[src/rtl/hamming_dispatch.sv]
// Hamming nearest-entry search sequencer.
// Reads each stored entry in turn, hands entry^query to an external popcount
// stage, and keeps the lowest-index minimum distance seen.
package hamming_pkg;
  typedef logic [31:0] feature_t;
  typedef logic [5:0]  feature_count_t;
endpackage

module hamming_dispatch #(
  parameter type cb_data_t  = hamming_pkg::feature_t,
  parameter type cb_count_t = hamming_pkg::feature_count_t,
  parameter int  N_ENTRY    = 16,
  localparam int ADDR_W     = (N_ENTRY > 1) ? $clog2(N_ENTRY) : 1
) (
  input  logic              clk,
  input  logic              rst,
  input  logic              start,
  input  cb_data_t          query_i,
  output logic              busy,
  output logic              mem_re,
  output logic [ADDR_W-1:0] mem_addr,
  input  cb_data_t          mem_rdata,
  output logic              cb_vld,
  output cb_data_t          cb_data,
  input  logic              cb_count_vld,
  input  cb_count_t         cb_count,
  output logic              done,
  output logic [ADDR_W-1:0] best_idx,
  output cb_count_t         best_count
);

  typedef enum logic [2:0] {IDLE, RD, ISS, WAIT, FIN} state_t;

  localparam logic [ADDR_W-1:0] LAST_IDX = ADDR_W'(N_ENTRY - 1);

  state_t            state;
  logic [ADDR_W-1:0] idx;
  cb_data_t          query;

  // Busy is a pure decode of the state register, so it has no input path.
  assign busy = (state != IDLE);

  // Search sequencer; mem_re, cb_vld and done are one-cycle registered pulses.
  always_ff @(posedge clk or negedge rst) begin
    if (!rst) begin
      state      <= IDLE;
      idx        <= '0;
      query      <= '0;
      mem_re     <= 1'b0;
      mem_addr   <= '0;
      cb_vld     <= 1'b0;
      cb_data    <= '0;
      done       <= 1'b0;
      best_idx   <= '0;
      best_count <= '0;
    end else begin
      mem_re <= 1'b0;
      cb_vld <= 1'b0;
      done   <= 1'b0;
      unique case (state)
        IDLE: begin
          if (start) begin
            state      <= RD;
            query      <= query_i;
            idx        <= '0;
            best_idx   <= '0;
            best_count <= '1;
            // Strobe is raised on entry so it is high during the RD cycle.
            mem_re     <= 1'b1;
            mem_addr   <= '0;
          end
        end
        RD: state <= ISS;
        ISS: begin
          cb_data <= mem_rdata ^ query;
          cb_vld  <= 1'b1;
          state   <= WAIT;
        end
        WAIT: begin
          if (cb_count_vld) begin
            // Strict compare keeps the earliest index on ties.
            if (cb_count < best_count) begin
              best_count <= cb_count;
              best_idx   <= idx;
            end
            if (idx == LAST_IDX) begin
              state <= FIN;
              done  <= 1'b1;
            end else begin
              idx      <= idx + 1'b1;
              mem_addr <= idx + 1'b1;
              mem_re   <= 1'b1;
              state    <= RD;
            end
          end
        end
        FIN:     state <= IDLE;
        default: state <= IDLE;
      endcase
    end
  end

endmodule
[config.mk]
export PLATFORM = asap7
export DESIGN_NAME = hamming_dispatch
export DESIGN_NICKNAME = d
export VERILOG_FILES = /design/src/rtl/hamming_dispatch.sv
export SDC_FILE = /design/constraint.sdc
export NUM_CORES = 1
export LEC_CHECK = 0
export BUFFER_PORTS_ARGS = -buffer_cell BUFx2_ASAP7_75t_R
export CORE_MARGIN = 1.2
export CORE_UTILIZATION = 33
export CORNER = BC
export DETAILED_ROUTE_END_ITERATION = 12
export GPL_TIMING_DRIVEN = 0
export SETUP_SLACK_MARGIN = 40.0
export SLEW_MARGIN = 20
export SYNTH_ARGS = -nofsm -noshare
export SYNTH_HDL_FRONTEND = slang
export SYNTH_SLANG_ARGS = --single-unit
[constraint.sdc]
# times in ps, capacitances in fF
create_clock -name clk -period 165 [get_ports clk]
set_input_delay 33 -clock clk [delete_from_list [all_inputs] [get_ports clk]]
set_output_delay 33 -clock clk [all_outputs]
set_load 10 [all_outputs]
==> results of run 1 <==
==> power by group <==
group	internal, mW	switching [mW]
clock	0.235	0.280
combinational	2.24	1.91
sequential	1.28	0.319
total	3.76	2.51
==> worst max path at each step <==
stage | slack (ps) | depth (start not counted) | to | from
2_1_floorplan | -18 | 6 | best_idx[2]$_DFFE_PN0P_ | state[2]$_DFFE_PN0P_
3_3_place_gp | -32 | 6 | query[15]$_DFFE_PN0P_ | state[2]$_DFFE_PN0P_
3_5_place_dp | -33 | 6 | query[13]$_DFFE_PN0P_ | state[2]$_DFFE_PN0P_
4_1_cts | -35 | 4 | busy | state[1]$_DFFE_PN0P_
5_1_grt | -35 | 4 | busy | state[1]$_DFFE_PN0P_
6_report | -30 | 6 | best_idx[2]$_DFFE_PN0P_ | state[1]$_DFFE_PN0P_
==> registers in the layout, summed over array words and instances (netlist names) <==
| name | flops |
|---|---|
| best_idx | 4 |
| cb_data | 32 |
| mem_re | 1 |
| cb_vld | 1 |
| query | 32 |
| best_count | 6 |
| state | 3 |
| idx | 4 |
| done | 1 |
==> what timing repair did <==
item / in CTS / in global routing
setup buffers: 54 / 29
endpoints found under the hold margin: 52 / 0
setup endpoints to repair: 133 / 133
pin swaps: 7 / 16
hold buffers: 34 / 0
gates resized for setup: 219 / 47
cloned: 12 / 4
==> layout by cell type (no fill, tap or decap), types with 3 or more instances in the layout <==
cell type,n
NOR2x1_ASAP7_75t_R,9
OA21x2_ASAP7_75t_R,11
OR4x1_ASAP7_75t_R,6
BUFx4_ASAP7_75t_R,9
DFFASRHQNx1_ASAP7_75t_R,84
OR3x1_ASAP7_75t_R,4
INVx2_ASAP7_75t_R,9
AND3x1_ASAP7_75t_R,4
TIEHIx1_ASAP7_75t_R,84
BUFx3_ASAP7_75t_R,67
XNOR2x2_ASAP7_75t_R,32
INVx4_ASAP7_75t_R,4
AO21x1_ASAP7_75t_R,75
BUFx12f_ASAP7_75t_R,23
OAI21x1_ASAP7_75t_R,3
NOR2x2_ASAP7_75t_R,60
BUFx2_ASAP7_75t_R,110
INVx1_ASAP7_75t_R,43
OA211x2_ASAP7_75t_R,5
BUFx6f_ASAP7_75t_R,74
==> worst max-delay path, delay by kind of cell (launching register included) <==
family | cells | cell delay [ps]
buf+inv | 2 | 36
flops | 1 | 51
compound gates | 2 | 33
simple gates | 2 | 59
==> cells by family after synthesis <==
kind of cell	Yosys count	synth area share, %
AOI/OAI and AO/OA	101	16.10
xor gates and xnor gates	34	9.167
adders and majority gates	1	0.2206
buffers and inverters	74	6.863
DFF	84	53.53
other	1	0.07353
and+or+nand+nor	93	14.04
==> cell type report <==
type	instances	area [µm²]	area share, %
plain buffers	19	4.024	3.959
well taps	98	2.858	2.812
repair buffers	257	27.37	26.93
flip-flops and latches	84	31.84	31.33
clock inverters	4	0.3499	0.3443
clock buffers	12	1.458	1.435
tie cells	84	3.674	3.615
inverters	55	2.654	2.611
multi-input cells	230	27.41	26.97
==> metrics by stage <==
stage / instance area (µm²) / worst slack, ps / hold slack [ps]
finish: 101.6 / -30.31 / 3.929
global route: 101.6 / -35.06 / 0.8557
CTS: 96.01 / -35.34 / 2.378
detailed placement: 78.80 / -32.67 / 46.45
global placement: 78.16 / -32.33 / 46.32
floorplan: 66.34 / -17.86 / 16.10
==> layer usage <==
metal | vias to the layer above | part of all wire [%] | track usage, %
M2 | 2639 | 37 | 16.78
M7 | - | 0 | 0
M5 | 0 | 4.4 | 2.690
M1 | 1857 | - | -
M6 | 0 | 0 | 0
M4 | 67 | 9.6 | 2.408
M3 | 273 | 48 | 14.40
==> impl_summary.txt, run 1 <==
----------------------------------------------------
[Outcome]
  Outcome ... finished, violations left
  Violations in the final reports ... negative setup slack

[Detailed routing]
  Total iterations of the first detailed-routing run ... 4
  1st-iter DRT viols ... about 130
  Routed vias ... 4836
  Total Wirelength ... 1540 µm
  Drt via density ... ~5.7
  WL/cell ... 1.827 µm
  Length of routed M4 wiring ... between 100 and 150 µm
  Antenna violation net count after detailed routing ... 0
  Total M3 wirelength after detailed routing ... between 700 and 800 µm
  Routed length on M2 ... 577 µm
  DRC violation count after routing ... 0

[Power]
  Worst supply voltage drop on vdd ... between 10 and 15 mV
  Standby leakage power ... 63.94 nW
  Cell Pwr Density ... 61650 nW/µm²
  Final Power ... 6.266 mW

[Final layout]
  Nets ... around 810
  Utilization after layout ... roughly 58%
  Ratio of cells with drive above 1 in the final layout ... 57.72%
  Number of filler cells placed in the layout ... between 800 and 900
  Signed area change from the synthesized netlist to the final layout ... 70.86%
  Final non-filler cell total ... between 800 and 900
  Inserted Diodes ... 0

[Critical path]
  Path depth of the worst reg2reg path ... 6
  Crit path kind ... reg2reg
  Beginning of the worst register-to-register path ... state[1]$_DFFE_PN0P_
  Delay contributed by the slowest stage of the critical path ... slightly above 50 ps
  WP data required ... 199 ps
  Crit. End Element ... flip-flop
  Slowest cell on the critical path ... DFFASRHQNx1_ASAP7_75t_R
  Largest fanout on the critical path ... 5
  Data arrival time of the critical path ... around 230 ps
  Cells traversed along the worst timing path ... BUFx3 -> OR4x1 -> AO21x2 -> BUFx6f -> OR4x2 -> OAI21x1
  Worst reg2reg path endpoint ... best_idx[2]$_DFFE_PN0P_
  R2R Setup Slk ... -30 ps
  Type of element launching the critical path ... flip-flop

[Synthesis]
  Leading cell types by total area after synthesis ... DFFASRHQNx1_ASAP7_75t_R 54%, AO21x1_ASAP7_75t_R 11%, NOR2x1_ASAP7_75t_R 10%
  Top_reg_cell synth ... DFFASRHQNx1_ASAP7_75t_R
  Top-area cell type share of the netlist area ... 53.53%
  Yosys cell types ... 30
  Synthesized area divided by synthesized cell count ... between 0.15 and 0.2 µm²
  Fraction of registers with async set or reset after synthesis ... 100.0%
  Largest area contributor in the synthesized netlist ... DFFASRHQNx1_ASAP7_75t_R
  Post-Synthesis Cells ... 388
  Leading cell type by number of instances after synthesis ... DFFASRHQNx1_ASAP7_75t_R
  Number of warnings printed during yosys synthesis ... 1
  Register bit total from synthesis ... 84
  Part of the Yosys area used for sequential elements ... 53.53%
  Cell Area, Synth ... 59.49 µm²
  Commonest cells in the netlist ... 84 x DFFASRHQNx1_ASAP7_75t_R, 76 x AO21x1_ASAP7_75t_R, 69 x NOR2x1_ASAP7_75t_R

[Timing]
  Highest achievable clock rate ... 5120 MHz
  Setup ws final ... -30.31 ps
  Final Setup Violations ... 81
  Worst slew slack as a fraction of its limit ... 66.99%
  Hold violation count in the final report ... 0
  Clock Skew ... 3.193 ps
  Final setup TNS ... -1390 ps
  Unrepaired setup endpoints after global routing ... true
  Portion of the clock cycle consumed by the worst path in the final layout ... 118.4%
  Clock period minus worst slack ... 195.3 ps
  Final Slew Violations ... 0
  Transition time at the pin with the least slew margin ... 105.6 ps

[Floorplanning]
  Initial standard-cell utilization of the core ... 33.71%
  Height of the chip ... 15.83 µm
  Core Footprint ... 176.5 µm²
  Number of standard-cell rows in the floorplan ... 49
  Number of ports placed on the die boundary ... 124
  Die footprint ... 250.5 µm²
  Width of the die ... 15.83 µm

[Clocking]
  TritonCTS clock tree ... done
  Maximum root-to-sink buffer count ... 2
  Root buf cell ... BUFx4_ASAP7_75t_R
  Worst-skew pair later-pin latency ... 49 ps
  Clock input transition at the sequential cells of the worst setup and hold paths ... 20 ps
  TritonCTS sink count ... 84
  CTS Buf Count ... 9
  Deepest level of the CTS H-tree ... 3

[Global routing]
  Global-route total usage across every layer ... 7.400%
  Residual overflow from global routing ... 0
  Maximum number of pins on one net before global-route repair ... 33
  First-pass GRT wire length ... 2338 µm
  Number of global-route vias before repair ... 4712

[Placed design]
  # port buffers ... approximately 120
  GP Congestion ... 0.5408
  Cell Count Post-Placement ... about 690
  Final HPWL DP ... 1014 µm

[Hold path]
  Tightest Hold Check Type ... in2reg
  Hold endpoint ... best_count[4]$_DFFE_PN0P_
  Cell depth of the worst hold path ... 2
  Origin of the worst min-delay path ... cb_count[4]

[Flow run]
  Max-cap violation count ... 0

----------------------------------------------------
(Power assumes the default switching activity.)
==> run 2, diff against run 1 <==
--- a/config.mk
+++ b/config.mk
@@ -11,6 +11,7 @@
 export CORNER = BC
 export DETAILED_ROUTE_END_ITERATION = 12
 export GPL_TIMING_DRIVEN = 0
+export PLACE_DENSITY = 0.6
 export SETUP_SLACK_MARGIN = 40.0
 export SLEW_MARGIN = 20
 export SYNTH_ARGS = -nofsm -noshare
==> constraint.sdc (replaced) <==
# times in ps, capacitances in fF
create_clock -name clk -period 165 [get_ports clk]
set_input_delay 33 -clock clk [delete_from_list [all_inputs] [get_ports clk]]
set_output_delay 33 -clock clk [all_outputs]
set_load 1 [all_outputs]
==> run 2 against run 1 <==
The flow still finishes with violations (negative setup slack). Die area stayed put. Count of clock-buffer cells in the layout is 1 lower. Worst setup slack better by 5.0 ps. Sequential share of layout area is 1.7 points higher. Total power is 19% lower. Utilization is 3.0 points lower. Worst hold slack worse by 0.85 ps. Via count is 2.4% lower. First-iteration DRC count is 34% lower. Largest power group unchanged. Combinational power is 28% lower. Clock skew is 0.068 ps lower. Sequential power hardly changed.
==> impl_summary.txt, run 2 (synthesized netlist as in run 1, its figures left out) <==
----------------------------------------------------
[Detailed routing]
  Routed vias ... 4718
  1st-iter DRT viols ... 83
  Total iterations of the first detailed-routing run ... 3
  Routed length on M2 ... between 500 and 600 µm
  Antenna violation net count after detailed routing ... 0
  Length of routed M4 wiring ... ~130 µm
  DRC violation count after routing ... 0
  Drt via density ... 5.677
  Total M3 wirelength after detailed routing ... around 740 µm
  Highest metal layer with signal wires ... M5
  WL/cell ... 1.787 µm
  Total Wirelength ... 1485 µm

[Critical path]
  Crit path kind ... reg2reg
  Slowest cell on the critical path ... DFFASRHQNx1_ASAP7_75t_R
  Logic depth of the worst setup path including buffers ... 7
  Delay-heaviest family, CP ... simple AND/OR/NAND/NOR gates
  Crit. End Element ... flip-flop
  WP data required ... between 200 and 250 ps
  Beginning of the worst register-to-register path ... state[2]$_DFFE_PN0P_
  Worst path bufs/invs ... 3
  Startpoint of the most critical setup path ... state[2]$_DFFE_PN0P_
  Path depth of the worst reg2reg path ... 7
  Type of element launching the critical path ... flip-flop
  Critical Path Sink ... best_idx[2]$_DFFE_PN0P_
  R2R Setup Slk ... -25 ps
  Worst reg2reg path endpoint ... best_idx[2]$_DFFE_PN0P_
  Data arrival time of the critical path ... 226 ps
  Cells traversed along the worst timing path ... BUFx3 -> INVx2 -> OR4x1 -> AO21x2 -> BUFx6f -> OR4x2 -> OAI21x1
  Largest fanout on the critical path ... 5
  Delay contributed by the slowest stage of the critical path ... 47 ps

[Clocking]
  CTS Buf Count ... 9
  TritonCTS sink count ... 84
  Maximum root-to-sink buffer count ... 2
  TritonCTS clock tree ... done
  Worst-skew pair later-pin latency ... 48 ps
  Clock input transition at the sequential cells of the worst setup and hold paths ... 20 ps
  Root buf cell ... BUFx4_ASAP7_75t_R
  Deepest level of the CTS H-tree ... 3

[Final layout]
  Most frequent cells in the layout ... 110 x BUFx2_ASAP7_75t_R, 107 x BUFx3_ASAP7_75t_R, 84 x DFFASRHQNx1_ASAP7_75t_R, 84 x TIEHIx1_ASAP7_75t_R, 75 x AO21x1_ASAP7_75t_R
  Biggest regs ... cb_data (32), query (32), best_count (6)
  Nets ... 802
  Layout Cell Area excl Fill ... roughly 96 µm²
  Total area of multi-input combinational cells ... 26.74 µm²
  Final non-filler cell total ... 831
  Ratio of cells with drive above 1 in the final layout ... 54.57%
  Number of filler cells placed in the layout ... 923
  Footprint of the flip-flops and latches ... between 30 and 40 µm²
  Signed area change from the synthesized netlist to the final layout ... 61.94%
  Inserted Diodes ... 0
  Most frequent standard cell in the layout excluding fill and tap cells ... BUFx2_ASAP7_75t_R

[Floorplanning]
  Height of the chip ... about 16 µm
  Number of ports placed on the die boundary ... 124
  Initial standard-cell utilization of the core ... about a third
  Number of standard-cell rows in the floorplan ... 49
  Width of the die ... around 16 µm
  Die footprint ... 250.5 µm²
  Core Footprint ... 176.5 µm²

[Placed design]
  # port buffers ... 123
  GP Congestion ... 0.5342
  Final HPWL DP ... 1027 µm
  Cell Count Post-Placement ... approximately 700
  Placed cell area ... 79.14 µm²

[Global routing]
  Number of global-route vias before repair ... approximately 4700
  First-pass GRT wire length ... approximately 2300 µm
  Residual overflow from global routing ... 0
  Maximum number of pins on one net before global-route repair ... 28
  Global-route total usage across every layer ... 7.411%

[Timing]
  Hold violation count in the final report ... 0
  Clock period minus worst slack ... 190.3 ps
  Transition time at the pin with the least slew margin ... about 36 ps
  Unrepaired setup endpoints after global routing ... true
  Clock Skew ... ~3.1 ps
  Setup ws final ... -25.32 ps
  Worst slew slack as a fraction of its limit ... 88.77%
  Final Slew Violations ... 0
  Portion of the clock cycle consumed by the worst path in the final layout ... 115.3%
  Final Setup Violations ... 80
  Highest achievable clock rate ... 5254 MHz

[Power]
  Standby leakage power ... 57.56 nW
  Switching power as a share of total power ... 33.38%
  Comb pwr share ... 58.8%
  Total net switching power ... 1.685 mW
  Cell Pwr Density ... roughly 52000 nW/µm²
  Int Pwr ... 3.362 mW
  Clock network fraction of design power ... 9.7%
  Worst supply voltage drop on vdd ... ~11 mV
  Sequential share of power ... 31.5%

[Hold path]
  Tightest Hold Check Type ... in2async

[Outcome]
  Violations in the final reports ... negative setup slack
  Outcome ... finished, violations left

[Flow run]
  Max-cap violation count ... 0

----------------------------------------------------
==> run 2: cell count changes in the layout (fill, tap and decap cells not counted), sizes merged <==
cell,before,now
BUF,288,276
AND2,4,3
INV,59,60
==> run 2: cell type report <==
cell class / instances / area share (%)
Buffer: 19 / 4.011
Clock buffer: 11 / 1.317
Clock inverter: 5 / 0.4389
Inverter: 55 / 2.588
Multi-Input combinational cell: 229 / 27.76
Sequential cell: 84 / 33.06
Tap cell: 98 / 2.967
Tie cell: 84 / 3.814
Timing Repair Buffer: 246 / 24.05
==> run 2: worst min path at each step <==
stage	from	end	slack (ps)	cells after the start
2_1_floorplan	rst	best_count[0]$_DFFE_PN0P_	16	0
3_3_place_gp	cb_count_vld	state[2]$_DFFE_PN0P_	46	2
3_5_place_dp	rst	cb_vld$_DFF_PN0_	39	1
4_1_cts	rst	cb_data[12]$_DFFE_PN0P_	1	3
5_1_grt	rst	cb_data[12]$_DFFE_PN0P_	0.8	3
6_report	rst	cb_data[12]$_DFFE_PN0P_	3	3
==> run 2: tightest hold or removal path: cells and delay by family <==
kind	cells	cell delay [ps]
buffers and inverters	3	41
==> run 2: per-layer routing <==
metal  global-route usage (%)  up-vias
M1                          -     1832
M2                      16.16     2570
M3                      14.92      246
M4                      2.471       70
M5                      2.657        0
M6                          0        0
M7                          0        -
==> run 2: what timing repair did <==
action / CTS / global route
cloned: 7 / 3
setup buffers: 66 / 8
pin swaps: 5 / 11
setup endpoints to repair: 133 / 134
endpoints found under the hold margin: 48 / 0
resized for setup: 86 / 45
hold buffers: 36 / 0
==> run 2: stage by stage <==
step	total power [mW]	worst slack, ps	TNS, ps	util, %	hold WS (ps)
global route	5.230	-29.93	-1915	54.59	0.7652
global placement	3.721	-30.86	-895.4	44.34	46.24
finish	5.047	-25.32	-1478	54.59	3.081
detailed placement	3.750	-31.82	-928.4	44.85	38.95
floorplan	3.296	-17.86	-351.0	-	16.10
CTS	4.856	-26.18	-1015	52.62	1.244
==> run 2: power groups by stage <==
stage | Combinational, mW | Clock [mW] | Sequential (mW)
after floorplan | 1.67 | 0 | 1.63
after global placement | 2.06 | 0 | 1.66
after detailed placement | 2.08 | 0 | 1.67
after CTS | 2.80 | 0.495 | 1.57
after global routing | 3.09 | 0.519 | 1.62
final | 2.97 | 0.487 | 1.59
